$ cat config.mk
export PLATFORM = asap7
export DESIGN_NAME = key_code_sender
export DESIGN_NICKNAME = d
export VERILOG_FILES = /design/src/rtl/key_code_sender.sv
export SDC_FILE = /design/constraint.sdc
export NUM_CORES = 1
export LEC_CHECK = 0
export BUFFER_PORTS_ARGS = -buffer_cell BUFx2_ASAP7_75t_R
export CAP_MARGIN = 20
export CELL_PAD_IN_SITES_DETAIL_PLACEMENT = 1
export CELL_PAD_IN_SITES_GLOBAL_PLACEMENT = 1
export CORE_MARGIN = 1.2
export CORE_UTILIZATION = 41
export CORNER = TC
export CTS_CLUSTER_DIAMETER = 40
export DETAILED_ROUTE_END_ITERATION = 8
export PLACE_DENSITY = 0.77
export SLEW_MARGIN = 20
export SYNTH_ARGS = -nofsm -noshare
export SYNTH_HDL_FRONTEND = slang
export SYNTH_SLANG_ARGS = --single-unit
$ cat constraint.sdc
# times in ps, capacitances in fF
create_clock -name clk -period 210 [get_ports clk]
set_input_delay 10.5 -clock clk [delete_from_list [all_inputs] [get_ports clk]]
set_output_delay 10.5 -clock clk [all_outputs]
set_load 1 [all_outputs]
$ cat src/rtl/key_code_sender.sv
// key_code_sender: serial key transmitter for the locker_moore detector.
// Latches a parallel code on start and shifts it out LSB-first, one bit per
// clock, with key_vld qualifying each bit. Every output is registered, so the
// outputs reflect the state the FSM was in one cycle earlier.
//
// Optional feature macro: KEY_CODE_SENDER_ACK_EN
//   defined   - after the last bit the sender waits up to TIMEOUT cycles for
//               unlock, retransmits up to MAX_RETRY times, and pulses fail
//               when retries run out.
//   undefined - done pulses right after the last bit; unlock is ignored and
//               fail is constant 0.
//
// Handshake: there is no ready signal. A request is accepted on any rising
// edge where start=1 and the FSM is in IDLE; start in any other state is
// dropped (no queueing). busy reports "not in IDLE" one cycle late, which is
// why start is accepted in the cycle where done/fail are shown with busy=0.
// dbg_state exposes the FSM state register for checkers.
module key_code_sender #(
   parameter int CODE_W    = 5,
   parameter int TIMEOUT   = 8,
   parameter int MAX_RETRY = 2
) (
   input  logic              clk,
   input  logic              rst,
   input  logic              start,
   input  logic [CODE_W-1:0] code,
   input  logic              unlock,
   output logic              key,
   output logic              key_vld,
   output logic              busy,
   output logic              done,
   output logic              fail,
   output logic [1:0]        dbg_state
);

   localparam int BW = (CODE_W > 1) ? $clog2(CODE_W) : 1;
   localparam logic [BW-1:0] LAST_BIT = BW'(CODE_W - 1);

   typedef enum logic [1:0] {
      S_IDLE = 2'd0,
      S_SEND = 2'd1,
      S_WAIT = 2'd2
   } state_t;

   state_t            state_q, state_d;
   logic [CODE_W-1:0] shift_q, shift_d;
   logic [BW-1:0]     bit_q, bit_d;
   // Terminal events are decided on the FSM edge and shown one cycle later.
   logic              done_pend_q, done_pend_d;
   logic              key_q, key_vld_q, busy_q, done_q;

`ifdef KEY_CODE_SENDER_ACK_EN
   localparam logic [7:0] LAST_TMO  = 8'(TIMEOUT - 1);
   localparam logic [2:0] RETRY_MAX = 3'(MAX_RETRY);

   logic [CODE_W-1:0] code_reg_q, code_reg_d;
   logic [7:0]        tmo_q, tmo_d;
   logic [2:0]        retry_q, retry_d;
   logic              fail_pend_q, fail_pend_d;
   logic              fail_q;
`else
   logic              unused_unlock;
   assign unused_unlock = unlock;
`endif

   // Next-state logic: sequencing of IDLE -> SEND (-> WAIT) -> IDLE.
   always_comb begin
      state_d     = state_q;
      shift_d     = shift_q;
      bit_d       = bit_q;
      done_pend_d = 1'b0;
`ifdef KEY_CODE_SENDER_ACK_EN
      code_reg_d  = code_reg_q;
      tmo_d       = tmo_q;
      retry_d     = retry_q;
      fail_pend_d = 1'b0;
`endif
      case (state_q)
         S_IDLE: begin
            if (start) begin
               shift_d = code;
               bit_d   = '0;
               state_d = S_SEND;
`ifdef KEY_CODE_SENDER_ACK_EN
               code_reg_d = code;
               retry_d    = '0;
`endif
            end
         end
         S_SEND: begin
            shift_d = shift_q >> 1;
            bit_d   = bit_q + 1'b1;
            if (bit_q == LAST_BIT) begin
               bit_d = '0;
`ifdef KEY_CODE_SENDER_ACK_EN
               tmo_d   = '0;
               state_d = S_WAIT;
`else
               state_d     = S_IDLE;
               done_pend_d = 1'b1;
`endif
            end
         end
`ifdef KEY_CODE_SENDER_ACK_EN
         S_WAIT: begin
            // unlock wins even on the final timeout edge.
            if (unlock) begin
               state_d     = S_IDLE;
               done_pend_d = 1'b1;
            end else if (tmo_q == LAST_TMO) begin
               tmo_d = '0;
               if (retry_q < RETRY_MAX) begin
                  retry_d = retry_q + 1'b1;
                  shift_d = code_reg_q;
                  bit_d   = '0;
                  state_d = S_SEND;
               end else begin
                  state_d     = S_IDLE;
                  fail_pend_d = 1'b1;
               end
            end else begin
               tmo_d = tmo_q + 1'b1;
            end
         end
`endif
         default: state_d = S_IDLE;
      endcase
   end

   // FSM and datapath registers.
   always_ff @(posedge clk or posedge rst) begin
      if (rst) begin
         state_q     <= S_IDLE;
         shift_q     <= '0;
         bit_q       <= '0;
         done_pend_q <= 1'b0;
`ifdef KEY_CODE_SENDER_ACK_EN
         code_reg_q  <= '0;
         tmo_q       <= '0;
         retry_q     <= '0;
         fail_pend_q <= 1'b0;
`endif
      end else begin
         state_q     <= state_d;
         shift_q     <= shift_d;
         bit_q       <= bit_d;
         done_pend_q <= done_pend_d;
`ifdef KEY_CODE_SENDER_ACK_EN
         code_reg_q  <= code_reg_d;
         tmo_q       <= tmo_d;
         retry_q     <= retry_d;
         fail_pend_q <= fail_pend_d;
`endif
      end
   end

   // Output registers, decoded from the current state.
   always_ff @(posedge clk or posedge rst) begin
      if (rst) begin
         key_q     <= 1'b0;
         key_vld_q <= 1'b0;
         busy_q    <= 1'b0;
         done_q    <= 1'b0;
`ifdef KEY_CODE_SENDER_ACK_EN
         fail_q    <= 1'b0;
`endif
      end else begin
         key_q     <= (state_q == S_SEND) & shift_q[0];
         key_vld_q <= (state_q == S_SEND);
         busy_q    <= (state_q != S_IDLE);
         done_q    <= done_pend_q;
`ifdef KEY_CODE_SENDER_ACK_EN
         fail_q    <= fail_pend_q;
`endif
      end
   end

   assign key       = key_q;
   assign key_vld   = key_vld_q;
   assign busy      = busy_q;
   assign done      = done_q;
   assign dbg_state = state_q;
`ifdef KEY_CODE_SENDER_ACK_EN
   assign fail      = fail_q;
`else
   assign fail      = 1'b0;
`endif

endmodule

Yosys cells after proc, flatten, opt, wreduce, memory -nomap -nowiden
Index checks and enable logic that the tools add are counted.
Widths: inputs -> output; s select.
{"block": "op_classes", "addsub": 1, "eq_ne": 4, "n_mux": 10, "n_bitwise": 1, "reduce_logical": 5}
{"operator": "$pmux 5 s2", "n": 1}
{"operator": "$mux 3", "n": 2}
{"operator": "$pmux 3 s2", "n": 1}
{"operator": "$mux 5", "n": 1}
{"operator": "$mux 2", "n": 2}
{"operator": "$ne 2x2->1 const B", "n": 2}
{"operator": "$pmux 2 s2", "n": 1}
{"operator": "$reduce_and 2->1", "n": 2}
{"operator": "$reduce_bool 2->1", "n": 2}
{"operator": "$add 3x1->3 const B", "n": 1}
{"operator": "$eq 3x3->1 const B", "n": 1}
{"operator": "$eq 2x1->1 const B", "n": 1}
{"operator": "$logic_not 2->1", "n": 1}
{"operator": "$mux 1", "n": 2}
{"operator": "$and 1x1->1", "n": 1}
{"block": "word_totals", "reg_bits": 15, "in_bits": 9, "output_inout_bits": 7, "elab_cells": 29}

Logic depth before layout (Yosys ltp)
Gate-level depths: netlist of run 1.
{"block": "logic_depth", "word_depth": 3, "ltp_mapped": 4, "depth_no_buf": 3}

Least setup slack after synthesis of run 1
Ideal clock, no wire load.
{"block": "synth_path", "path_type": "register to register", "startpoint": "reg state_q[0] (netlist: dbg_state[0])", "endpoint": "reg bit_q[2]", "setup_time_ps": 27.3, "arrival_ps": 157.2, "setup_slack_ps": 25.5, "path_stages_with_launch": 4, "synth_period_minus_slack_ps": 184.5, "path_cell_list": "DFFASRHQNx1 > BUFx6f > OR4x1 > NAND3x1"}
{"block": "synth_via", "elab_chain_len": 3, "word_cells_on_any_way": 6, "cone_classes": "eq/ne (2); mux (1); reduce/logical (3)"}
{"element": "start: declaration", "line_no": "45", "source": "state_t state_q, state_d;"}
{"element": "start signal: assignment", "line_no": "144", "source": "state_q <= state_d;"}
{"element": "$eq 2x1->1 or $logic_not 2->1 (tied branches)", "line_no": "78", "source": "case (state_q)"}
{"element": "$reduce_bool 2->1 (no source line) or $ne 2x2->1 (tied branches)"}
{"element": "$reduce_and 2->1 (no source line)"}
{"element": "end signal: assignment", "line_no": "146", "source": "bit_q <= bit_d;"}
{"element": "end: declaration", "line_no": "47", "source": "logic [BW-1:0] bit_q, bit_d;"}
Parallel ways exist; a longest one is shown, timed or not.
A chain may end at the register's enable or synchronous reset.

Worst setup path after layout of run 1
{"block": "layout_path", "startpoint": "reg state_q[0] (netlist: dbg_state[0])", "endpoint": "out dbg_state[0]"}
{"element": "end: declaration", "line_no": "33", "source": "output logic [1:0] dbg_state"}
No word-level cell between the ends.

==> results of run 1 <==
-- metal layers --
layer,up-vias,wire length [um],track usage,part of all wire
M3,22,71,0.07727,0.48
M1,216,-,-,-
M4,10,12,0.02167,0.081
M7,-,0,0,0
M5,0,9,0.02222,0.060
M6,0,0,0,0
M2,328,56,0.08039,0.38
-- placed cells by master (no fill, tap or decap), types with 2 or more instances in the layout --
cell,synthesis,routed
BUFx2_ASAP7_75t_R,3,18
TIEHIx1_ASAP7_75t_R,1,13
NOR2x1_ASAP7_75t_R,2,2
OR3x1_ASAP7_75t_R,3,3
AOI21x1_ASAP7_75t_R,5,5
INVx1_ASAP7_75t_R,8,8
OA211x2_ASAP7_75t_R,6,6
DFFASRHQNx1_ASAP7_75t_R,13,13
NAND2x1_ASAP7_75t_R,5,5
TIELOx1_ASAP7_75t_R,1,2
-- path summary, 6_finish.rpt --
kind / depth (start not counted) / startpoint / slack, ps / end
max in group asynchronous: 3 / rst / 177 / shift_q[2]$_DFFE_PP0P_
worst max register to register: 3 / bit_q[0]$_DFFE_PP0P_ / 28 / bit_q[2]$_DFFE_PP0P_
worst min-delay path: 3 / rst / 7 / done$_DFF_PP0_
min in group clk: 4 / code[1] / 7 / shift_q[1]$_DFFE_PP0P_
worst max-delay path: 3 / dbg_state[0]$_DFFE_PP0P_ / 24 / dbg_state[0]
worst min register to register: 1 / done_pend_q$_DFF_PP0_ / 46 / done$_DFF_PP0_
-- registers in the layout (all words and copies together), names as in the netlist --
register and flops:
key 1, shift_q 5, done 1, done_pend_q 1, busy 1, dbg_state 1, bit_q 3
-- through the flow --
| stage | area, um^2 | utilization | setup slack, ps |
|---|---|---|---|
| 3_3_place_gp | 10.86 | 0.5478 | 26.66 |
| 4_1_cts | 11.30 | 0.5699 | 22.90 |
| 3_5_place_dp | 10.86 | 0.5478 | 22.81 |
| 2_1_floorplan | 9.477 | - | 25.48 |
| 6_report | 11.30 | 0.5699 | 23.96 |
| 5_1_grt | 11.30 | 0.5699 | 15.15 |
-- where the power goes --
part,switching (mW),leakage [nW],internal [mW]
registers,0.0226,2.17,0.109
clock network,0.0230,0.273,0.0193
logic,0.0609,4.27,0.0604
-- cell families after synthesis --
logic type	after synthesis	synth area share
compound gates	13	0.1686
other cells	2	0.009820
flops	13	0.5532
buf+inv	14	0.1080
xor+xnor	1	0.01964
simple gates	13	0.1408
-- cell type report --
class                           count  area share
Sequential cell                    13      0.4361
Multi-Input combinational cell     27      0.2594
Timing Repair Buffer               15     0.09806
Tap cell                           32     0.08258
Tie cell                           15     0.05806
Inverter                            9     0.04000
Clock buffer                        4     0.02581
-- worst max-delay path: stages, from the launching register on --
cell	delay [ps]
DFFASRHQNx1_ASAP7_75t_R	57
BUFx3_ASAP7_75t_R	34
INVx5_ASAP7_75t_R	20
BUFx2_ASAP7_75t_R	23
==> impl_metrics.prom, run 1 <==
# TYPE chip_impl_metric gauge
chip_impl_info{name="outcome",value="finished, final reports clean"} 1
chip_impl_metric{name="total_leakage_power",unit="nW"} 6.712
chip_impl_metric{name="timing.final.crit_period",unit="ps"} 186.0
chip_impl_info{name="holdCritPathClass",value="in2async"} 1
chip_impl_metric{name="multi_input_area",unit="um^2"} 2.931
chip_impl_metric{name="route.antenna.remaining_nets",unit=""} 0
chip_impl_metric{name="cts_buf_count",unit=""} 3
chip_impl_metric{name="power.density",unit="nW/um^2"} 26110
chip_impl_info{name="start_kind",value="flip-flop"} 1
chip_impl_metric{name="area_delta_synth_final",unit="%"} 26.85
chip_impl_info{name="post-synth-top-count-cell",value="DFFASRHQNx1_ASAP7_75t_R"} 1
chip_impl_metric{name="fmax",unit="MHz"} 5375
chip_impl_metric{name="max-cap-violations",unit=""} 0
chip_impl_metric{name="wl_cell",unit="um"} 1.296
chip_impl_metric{name="design.portCount",unit=""} 16
chip_impl_metric{name="arrival",unit="ps"} 176
chip_impl_metric{name="final_cell_count_no_fill",unit=""} 115
chip_impl_metric{name="starting_density",unit=""} 0.4492
chip_impl_metric{name="syn_area_per_cell",unit="um^2"} 0.1591
chip_impl_metric{name="fin_nets",unit=""} 93
chip_impl_metric{name="core_area",unit="um^2"} 19.83
chip_impl_info{name="clock-root-buffer",value="BUFx2_ASAP7_75t_R"} 1
chip_impl_metric{name="peakVddDrop",unit="mV"} 7.288
chip_impl_metric{name="timing.slew.headroom",unit=""} 0.6606
chip_impl_metric{name="floorplan.die_area",unit="um^2"} 49.86
chip_impl_metric{name="pin_count_of_the_biggest_net_entering_global_routing",unit=""} 14
chip_impl_metric{name="port_buffers",unit=""} 12
chip_impl_metric{name="finalHoldViolations",unit=""} 0
chip_impl_metric{name="layout-drive-gt1-share",unit=""} 0.3373
chip_impl_metric{name="worst_slew_pin_slew",unit="ps"} 108.6
chip_impl_metric{name="ys_ff_latch",unit=""} 13
chip_impl_metric{name="drt_first_iter_violations",unit=""} 21
chip_impl_metric{name="drt-vias-per-instance",unit=""} 5.009
chip_impl_metric{name="gp_congestion",unit=""} 0.4516
chip_impl_metric{name="power",unit="mW"} 0.2950
chip_impl_info{name="synth_top_area_cells",value="DFFASRHQNx1_ASAP7_75t_R, OA211x2_ASAP7_75t_R, AOI21x1_ASAP7_75t_R, NAND2x1_ASAP7_75t_R, INVx1_ASAP7_75t_R"} 1
chip_impl_metric{name="fp-row-count",unit=""} 16
chip_impl_metric{name="cts_resized",unit=""} 0
chip_impl_metric{name="finalWirelength",unit="um"} 149
chip_impl_metric{name="setup_viol_count_final",unit=""} 0
chip_impl_metric{name="register_area",unit="um^2"} 4.928
chip_impl_metric{name="antennaDiodeCount",unit=""} 0
chip_impl_metric{name="track_usage",unit=""} 0.04076
chip_impl_metric{name="netlist_area",unit="um^2"} 8.908
chip_impl_metric{name="hold_ws",unit="ps"} 6.700
chip_impl_metric{name="post_cts.repair.setup_buffers",unit=""} 0
chip_impl_metric{name="timing.clock.skew",unit="ps"} 3.590
chip_impl_metric{name="cp_data_required_time",unit="ps"} 200
chip_impl_metric{name="clock_latency",unit="ps"} 41
chip_impl_metric{name="cts.hold.buffers_added",unit=""} 2
chip_impl_metric{name="ys_types",unit=""} 18
chip_impl_metric{name="yosys_warn_count",unit=""} 1
chip_impl_metric{name="final_max_slew_viol_count",unit=""} 0
chip_impl_metric{name="die_ht",unit="um"} 7.061
chip_impl_metric{name="period_share",unit=""} 0.8859
chip_impl_metric{name="setup-tns-final",unit="ps"} 0
chip_impl_info{name="endpoint_kind",value="output port"} 1
chip_impl_metric{name="clock_tree.buffer_depth",unit=""} 2
chip_impl_info{name="synth_ff_type",value="DFFASRHQNx1_ASAP7_75t_R"} 1
chip_impl_metric{name="n_fill_cell",unit=""} 155
chip_impl_metric{name="synth_top_area_share",unit=""} 0.5532
chip_impl_metric{name="drc",unit=""} 0
chip_impl_metric{name="detailedRoute.firstPassIterationCount",unit=""} 4
chip_impl_metric{name="fp.dieW",unit="um"} 7.061
chip_impl_metric{name="grt_remaining_overflow",unit=""} 0
chip_impl_info{name="tritoncts",value="done"} 1
chip_impl_metric{name="critical_path.max_fanout",unit=""} 12
chip_impl_info{name="yosysTopAreaCell",value="DFFASRHQNx1_ASAP7_75t_R"} 1
chip_impl_metric{name="grt_first_pass_wirelength",unit="um"} 256
chip_impl_metric{name="post_synth_inst_count",unit=""} 56
chip_impl_metric{name="dp_cells",unit=""} 109
chip_impl_metric{name="cts_htree_levels",unit=""} 1
chip_impl_metric{name="ys_seq_area_frac",unit=""} 0.5532
chip_impl_metric{name="clkTransAtPathRegs",unit="ps"} 24
chip_impl_metric{name="postSynth.asyncResetShare",unit=""} 1.000
chip_impl_metric{name="via_count",unit=""} 576
chip_impl_info{name="rsz0062_at_grt",value="no"} 1
chip_impl_info{name="netlist_top_cells_count",value="DFFASRHQNx1_ASAP7_75t_R, INVx1_ASAP7_75t_R, OA211x2_ASAP7_75t_R"} 1
chip_impl_info{name="worstSetupPathType",value="reg2out"} 1
chip_impl_metric{name="post-dp-hpwl",unit="um"} 116
chip_impl_metric{name="number_of_global_route_vias_before_repair",unit=""} 575
chip_impl_metric{name="clkSinkCount",unit=""} 13
No activity file was read; power rests on OpenSTA's default activity.
==> run 2, diff against run 1 <==
--- a/config.mk
+++ b/config.mk
@@ -10,11 +10,12 @@
 export CELL_PAD_IN_SITES_DETAIL_PLACEMENT = 1
 export CELL_PAD_IN_SITES_GLOBAL_PLACEMENT = 1
 export CORE_MARGIN = 1.2
-export CORE_UTILIZATION = 41
+export CORE_UTILIZATION = 44
 export CORNER = TC
+export CTS_BUF_LIST = BUFx4_ASAP7_75t_R
 export CTS_CLUSTER_DIAMETER = 40
 export DETAILED_ROUTE_END_ITERATION = 8
-export PLACE_DENSITY = 0.77
+export PLACE_DENSITY = 0.81
 export SLEW_MARGIN = 20
 export SYNTH_ARGS = -nofsm -noshare
 export SYNTH_HDL_FRONTEND = slang
==> impl_metrics.prom, run 2 (synthesized netlist as in run 1, its figures left out) <==
# TYPE chip_impl_metric gauge
chip_impl_metric{name="clock_tree.buffer_depth",unit=""} 2
chip_impl_metric{name="m2Wirelength",unit="um"} 53
chip_impl_metric{name="critical_path.max_stage_delay",unit="ps"} 56
chip_impl_metric{name="gp_congestion",unit=""} 0.4505
chip_impl_metric{name="post-dp-hpwl",unit="um"} 106.8
chip_impl_metric{name="peakVddDrop",unit="mV"} 6.779
chip_impl_metric{name="floorplan.die_area",unit="um^2"} 47.60
chip_impl_metric{name="starting_density",unit=""} 0.4657
chip_impl_info{name="path_cells",value="BUFx3 -> INVx5 -> BUFx2"} 1
chip_impl_metric{name="clock_latency",unit="ps"} 49
chip_impl_metric{name="critical_path.max_fanout",unit=""} 12
chip_impl_metric{name="core_area",unit="um^2"} 19.13
chip_impl_info{name="worstSetupPathType",value="reg2out"} 1
chip_impl_metric{name="total_leakage_power",unit="nW"} 6.917
chip_impl_info{name="final_common_cell",value="BUFx2_ASAP7_75t_R"} 1
chip_impl_metric{name="timing.final.crit_period",unit="ps"} 192.1
chip_impl_metric{name="design.portCount",unit=""} 16
chip_impl_metric{name="grt_first_pass_wirelength",unit="um"} 262
chip_impl_info{name="gr-max-usage-layer",value="M3"} 1
chip_impl_metric{name="timing.slew.headroom",unit=""} 0.6610
chip_impl_metric{name="power",unit="mW"} 0.3096
chip_impl_metric{name="via_count",unit=""} 564
chip_impl_metric{name="final_max_slew_viol_count",unit=""} 0
chip_impl_metric{name="setup-tns-final",unit="ps"} 0
chip_impl_metric{name="dp_cells",unit=""} 109
chip_impl_metric{name="hold_ws",unit="ps"} 0.3149
chip_impl_metric{name="grt_util_m4",unit=""} 0.02142
chip_impl_metric{name="largest_reg_flops",unit=""} 5
chip_impl_metric{name="port_buffers",unit=""} 12
chip_impl_metric{name="pin_count_of_the_biggest_net_entering_global_routing",unit=""} 14
chip_impl_metric{name="routed-wl-m4",unit="um"} 11
chip_impl_metric{name="grt_util_m3",unit=""} 0.08545
chip_impl_metric{name="drt-vias-per-instance",unit=""} 4.904
chip_impl_info{name="clock-root-buffer",value="BUFx4_ASAP7_75t_R"} 1
chip_impl_info{name="holdCritPathClass",value="in2reg"} 1
chip_impl_metric{name="cp_data_required_time",unit="ps"} 200
chip_impl_info{name="layout_common_cells",value="BUFx2_ASAP7_75t_R, DFFASRHQNx1_ASAP7_75t_R, TIEHIx1_ASAP7_75t_R, INVx1_ASAP7_75t_R, OA211x2_ASAP7_75t_R"} 1
chip_impl_metric{name="multi_input_area",unit="um^2"} 2.931
chip_impl_metric{name="final_cell_count_no_fill",unit=""} 115
chip_impl_metric{name="route.antenna.remaining_nets",unit=""} 0
chip_impl_metric{name="length_of_routed_m3_wiring",unit="um"} 73
chip_impl_info{name="rsz0062_at_grt",value="no"} 1
chip_impl_metric{name="antennaDiodeCount",unit=""} 0
chip_impl_metric{name="grt.m2_usage",unit=""} 0.08116
chip_impl_metric{name="area_delta_synth_final",unit="%"} 28.16
chip_impl_metric{name="track_usage",unit=""} 0.04339
chip_impl_metric{name="drt_first_iter_violations",unit=""} 24
chip_impl_metric{name="cts_buf_count",unit=""} 3
chip_impl_metric{name="timing.clock.skew",unit="ps"} 1.704
chip_impl_info{name="tritoncts",value="done"} 1
chip_impl_metric{name="drc",unit=""} 0
chip_impl_info{name="endpoint_kind",value="output port"} 1
chip_impl_metric{name="clkTransAtPathRegs",unit="ps"} 17
chip_impl_metric{name="finalWirelength",unit="um"} 146
chip_impl_info{name="outcome",value="finished, final reports clean"} 1
chip_impl_metric{name="fp-row-count",unit=""} 16
chip_impl_metric{name="cts_resized",unit=""} 0
chip_impl_metric{name="clkSinkCount",unit=""} 13
chip_impl_metric{name="grt_remaining_overflow",unit=""} 0
chip_impl_metric{name="max-cap-violations",unit=""} 0
chip_impl_info{name="registers.top_by_ff_count",value="shift_q"} 1
chip_impl_metric{name="die_ht",unit="um"} 6.899
chip_impl_metric{name="layout-drive-gt1-share",unit=""} 0.3373
chip_impl_metric{name="arrival",unit="ps"} 182
chip_impl_metric{name="worst_slew_pin_slew",unit="ps"} 108.5
chip_impl_metric{name="fp.dieW",unit="um"} 6.899
chip_impl_metric{name="power.density",unit="nW/um^2"} 27120
chip_impl_metric{name="period_share",unit=""} 0.9150
chip_impl_metric{name="number_of_global_route_vias_before_repair",unit=""} 599
chip_impl_info{name="critPathSlowestCell",value="DFFASRHQNx1_ASAP7_75t_R"} 1
chip_impl_metric{name="fin_nets",unit=""} 93
chip_impl_metric{name="fmax",unit="MHz"} 5204
chip_impl_metric{name="finalHoldViolations",unit=""} 0
chip_impl_metric{name="detailedRoute.firstPassIterationCount",unit=""} 3
chip_impl_metric{name="wl_cell",unit="um"} 1.270
chip_impl_metric{name="n_fill_cell",unit=""} 153
chip_impl_info{name="reg.largest.list",value="shift_q (5), bit_q (3)"} 1
chip_impl_metric{name="register_area",unit="um^2"} 4.928
chip_impl_metric{name="cts_htree_levels",unit=""} 1
chip_impl_info{name="start_kind",value="flip-flop"} 1
chip_impl_metric{name="setup_viol_count_final",unit=""} 0
==> run 2: cell types whose count changed in the layout (fill, tap and decap cells not counted) <==
cell,delta
BUFx2_ASAP7_75t_R,-4
BUFx4_ASAP7_75t_R,+4
==> run 2: critical path, delay by kind of cell, from the launching register on <==
family / cells / cell delay (ps)
buffers and inverters: 3 / 75
flip-flops: 1 / 56
==> run 2: metal layers <==
layer | up-vias | share of wire
M1 | 215 | -
M2 | 311 | 0.36
M3 | 27 | 0.50
M4 | 11 | 0.075
M5 | 0 | 0.055
M6 | 0 | 0
M7 | - | 0
==> run 2: final timing paths <==
path,end,depth (start not counted),start,slack (ps)
worst max-delay path,dbg_state[0],3,dbg_state[0]$_DFFE_PP0P_,18
worst min-delay path,shift_q[3]$_DFFE_PP0P_,4,code[3],0.3
worst max register to register,bit_q[2]$_DFFE_PP0P_,3,bit_q[0]$_DFFE_PP0P_,29
worst min register to register,done$_DFF_PP0_,1,done_pend_q$_DFF_PP0_,48
max in group asynchronous,bit_q[0]$_DFFE_PP0P_,3,rst,186
min in group asynchronous,done_pend_q$_DFF_PP0_,3,rst,1
==> run 2: per-stage QoR <==
| step | cell area [um^2] | util | setup slack, ps |
|---|---|---|---|
| after floorplan | 9.477 | - | 25.48 |
| after global placement | 10.86 | 0.5678 | 26.39 |
| after detailed placement | 10.86 | 0.5678 | 24.06 |
| after CTS | 11.42 | 0.5968 | 17.32 |
| after global routing | 11.42 | 0.5968 | 10.32 |
| final | 11.42 | 0.5968 | 17.85 |
==> run 2: cell type report <==
class                      count  share of cell area
sequential                    13              0.4317
tap                           32             0.08174
inverter                       9             0.03959
clock buffer                   4             0.03576
multi-input combinational     27              0.2567
tie                           15             0.05747
timing repair buffer          15             0.09706
==> run 2: repair_timing <==
| action | 4_1_cts | 5_1_grt |
|---|---|---|
| setup buffers | 0 | 0 |
| hold endpoints to repair | 14 | 0 |
| hold buffers | 2 | 0 |
==> run 2: power breakdown <==
| group | internal [mW] | switching (mW) | total [mW] | leakage (nW) |
|---|---|---|---|---|
| Clock | 0.0340 | 0.0238 | 0.0579 | 0.477 |
| Combinational | 0.0605 | 0.0598 | 0.120 | 4.27 |
| Sequential | 0.109 | 0.0223 | 0.131 | 2.17 |
| Total | 0.204 | 0.106 | 0.310 | 6.92 |
==> run 3, diff against run 2 <==
==> constraint.sdc (replaced) <==
# times in ps, capacitances in fF
create_clock -name clk -period 200 [get_ports clk]
set_input_delay 10 -clock clk [delete_from_list [all_inputs] [get_ports clk]]
set_output_delay 10 -clock clk [all_outputs]
set_load 1 [all_outputs]
==> impl_metrics.prom, run 3 (synthesized netlist as in run 1, its figures left out) <==
# TYPE chip_impl_metric gauge
chip_impl_metric{name="pre_cts_setup_slack",unit="ps"} 21.79
chip_impl_metric{name="cp_data_required_time",unit="ps"} 190
chip_impl_info{name="outcome",value="finished, final reports clean"} 1
chip_impl_metric{name="fmax",unit="MHz"} 5376
chip_impl_info{name="clock-root-buffer",value="BUFx4_ASAP7_75t_R"} 1
chip_impl_metric{name="period_share",unit=""} 0.9301
chip_impl_metric{name="p_sw",unit="mW"} 0.1151
chip_impl_metric{name="routed-wl-m4",unit="um"} 10
chip_impl_metric{name="worst_slack_setup_final",unit="ps"} 13.97
chip_impl_info{name="reg.largest.list",value="shift_q (5), bit_q (3)"} 1
chip_impl_metric{name="critical_path.max_fanout",unit=""} 12
chip_impl_metric{name="m2Wirelength",unit="um"} 60
chip_impl_metric{name="cts_resized",unit=""} 0
chip_impl_metric{name="stdcell_area",unit="um^2"} 11.80
chip_impl_metric{name="floorplan.die_area",unit="um^2"} 47.60
chip_impl_metric{name="finalHoldViolations",unit=""} 0
chip_impl_metric{name="worst-path-buf-inv",unit=""} 3
chip_impl_metric{name="r2r.worst_path.cells",unit=""} 3
chip_impl_metric{name="number_of_global_route_vias_before_repair",unit=""} 596
chip_impl_metric{name="drt-vias-per-instance",unit=""} 5.025
chip_impl_metric{name="worst_slew_pin_slew",unit="ps"} 106.4
chip_impl_info{name="start_kind",value="flip-flop"} 1
chip_impl_metric{name="drt_first_iter_violations",unit=""} 32
chip_impl_metric{name="peakVddDrop",unit="mV"} 7.499
chip_impl_info{name="final_common_cell",value="BUFx2_ASAP7_75t_R"} 1
chip_impl_metric{name="n_fill_cell",unit=""} 153
chip_impl_info{name="registers.top_by_ff_count",value="shift_q"} 1
chip_impl_metric{name="wl_cell",unit="um"} 1.328
chip_impl_metric{name="layout-drive-gt1-share",unit=""} 0.3678
chip_impl_metric{name="grt_first_pass_wirelength",unit="um"} 277
chip_impl_metric{name="drc",unit=""} 0
chip_impl_info{name="tritoncts",value="done"} 1
chip_impl_info{name="path_cells",value="BUFx6f -> INVx5 -> BUFx2"} 1
chip_impl_metric{name="intPower",unit="mW"} 0.2242
chip_impl_metric{name="fin_nets",unit=""} 97
chip_impl_metric{name="setup-tns-final",unit="ps"} 0
chip_impl_metric{name="comb_power_share",unit=""} 0.427
chip_impl_metric{name="max-cap-violations",unit=""} 0
chip_impl_metric{name="power",unit="mW"} 0.3393
chip_impl_metric{name="arrival",unit="ps"} 176
chip_impl_metric{name="clock_tree.buffer_depth",unit=""} 2
chip_impl_metric{name="power.density",unit="nW/um^2"} 28770
chip_impl_metric{name="gp_congestion",unit=""} 0.4538
chip_impl_metric{name="p_seq_frac",unit=""} 0.395
chip_impl_metric{name="area_delta_synth_final",unit="%"} 32.41
chip_impl_info{name="holdCritPathClass",value="in2async"} 1
chip_impl_metric{name="timing.clock.skew",unit="ps"} 2.168
chip_impl_metric{name="design.portCount",unit=""} 16
chip_impl_metric{name="total_leakage_power",unit="nW"} 7.420
chip_impl_metric{name="clkSinkCount",unit=""} 13
chip_impl_info{name="worstSetupPathType",value="reg2out"} 1
chip_impl_metric{name="cts.hold.buffers_added",unit=""} 3
chip_impl_metric{name="clock_latency",unit="ps"} 49
chip_impl_info{name="critPathSlowestCell",value="DFFASRHQNx1_ASAP7_75t_R"} 1
chip_impl_metric{name="hold_ws",unit="ps"} 0.6566
chip_impl_metric{name="core_area",unit="um^2"} 19.13
chip_impl_metric{name="fp-row-count",unit=""} 16
chip_impl_metric{name="antennaDiodeCount",unit=""} 0
chip_impl_info{name="rsz0062_at_grt",value="no"} 1
chip_impl_info{name="critical-path-top-delay-family",value="buffers and inverters"} 1
chip_impl_metric{name="cts_htree_levels",unit=""} 1
chip_impl_metric{name="port_buffers",unit=""} 12
chip_impl_metric{name="largest_reg_flops",unit=""} 5
chip_impl_metric{name="detailedRoute.firstPassIterationCount",unit=""} 2
chip_impl_metric{name="post-dp-hpwl",unit="um"} 110.1
chip_impl_metric{name="final_max_slew_viol_count",unit=""} 0
chip_impl_info{name="endpoint_kind",value="output port"} 1
chip_impl_metric{name="pin_count_of_the_biggest_net_entering_global_routing",unit=""} 14
chip_impl_metric{name="cts_buf_count",unit=""} 3
chip_impl_metric{name="clkTransAtPathRegs",unit="ps"} 18
chip_impl_metric{name="grt_remaining_overflow",unit=""} 0
chip_impl_info{name="layout_common_cells",value="BUFx2_ASAP7_75t_R, DFFASRHQNx1_ASAP7_75t_R, TIEHIx1_ASAP7_75t_R, INVx1_ASAP7_75t_R, OA211x2_ASAP7_75t_R"} 1
chip_impl_metric{name="timing.critical_path.depth",unit=""} 3
chip_impl_metric{name="via_count",unit=""} 598
chip_impl_metric{name="starting_density",unit=""} 0.4657
chip_impl_metric{name="pwr-share-clk",unit=""} 0.178
chip_impl_metric{name="route.antenna.remaining_nets",unit=""} 0
chip_impl_metric{name="timing.slew.headroom",unit=""} 0.6674
chip_impl_metric{name="fp.dieW",unit="um"} 6.899
chip_impl_metric{name="post_cts.repair.setup_buffers",unit=""} 0
chip_impl_metric{name="critical_path.max_stage_delay",unit="ps"} 61
chip_impl_metric{name="die_ht",unit="um"} 6.899
chip_impl_metric{name="finalWirelength",unit="um"} 158
chip_impl_metric{name="length_of_routed_m3_wiring",unit="um"} 79
chip_impl_metric{name="setup_viol_count_final",unit=""} 0
chip_impl_metric{name="timing.final.crit_period",unit="ps"} 186.0
chip_impl_metric{name="track_usage",unit=""} 0.04606
chip_impl_metric{name="netSwitchingFraction",unit=""} 0.3392
chip_impl_metric{name="placed_cell_area",unit="um^2"} 11.10
-- run 3: final timing paths --
path | slack (ps) | start | end
min | 0.7 | rst | bit_q[2]$_DFFE_PP0P_
max | 14 | dbg_state[0]$_DFFE_PP0P_ | dbg_state[0]
min in group clk | 4 | code[1] | shift_q[1]$_DFFE_PP0P_
max reg2reg | 27 | bit_q[1]$_DFFE_PP0P_ | bit_q[2]$_DFFE_PP0P_
min reg2reg | 47 | done_pend_q$_DFF_PP0_ | done$_DFF_PP0_
max in group asynchronous | 177 | rst | dbg_state[0]$_DFFE_PP0P_
-- run 3: through the flow --
step / instances / utilization
global placement: 111 / 0.5800
CTS: 118 / 0.6128
floorplan: 69 / -
global route: 119 / 0.6166
finish: 119 / 0.6166
detailed placement: 111 / 0.5800
-- run 3: final cells by class --
cell class              instances  area, um^2  share of cell area
clock buffers                   4      0.4082             0.03461
inverters                       9      0.4520             0.03832
multi-input cells              27       2.931              0.2485
flip-flops and latches         13       4.928              0.4178
well taps                      32      0.9331             0.07911
tie cells                      15      0.6561             0.05562
repair buffers                 19       1.487              0.1261
-- run 3: layer usage --
layer / global-route usage / vias up / part of all wire
M3: 0.08611 / 32 / 0.50
M5: 0.02463 / 0 / 0.044
M7: 0 / - / 0
M1: - / 223 / -
M6: 0 / 0 / 0
M2: 0.09411 / 332 / 0.38
M4: 0.02228 / 11 / 0.063
-- run 3: worst register-to-register path, stage by stage (launching register included) --
cell and delay, ps:
DFFASRHQNx1_ASAP7_75t_R 68, BUFx3_ASAP7_75t_R 29, OR4x1_ASAP7_75t_R 43, NAND3x1_ASAP7_75t_R 17
-- run 3: power by group through the flow --
stage	clock, mW	combinational (mW)	sequential, mW
global route	0.0638	0.154	0.136
CTS	0.0605	0.146	0.134
finish	0.0606	0.145	0.134
detailed placement	0	0.144	0.136
global placement	0	0.142	0.135
floorplan	0	0.105	0.141
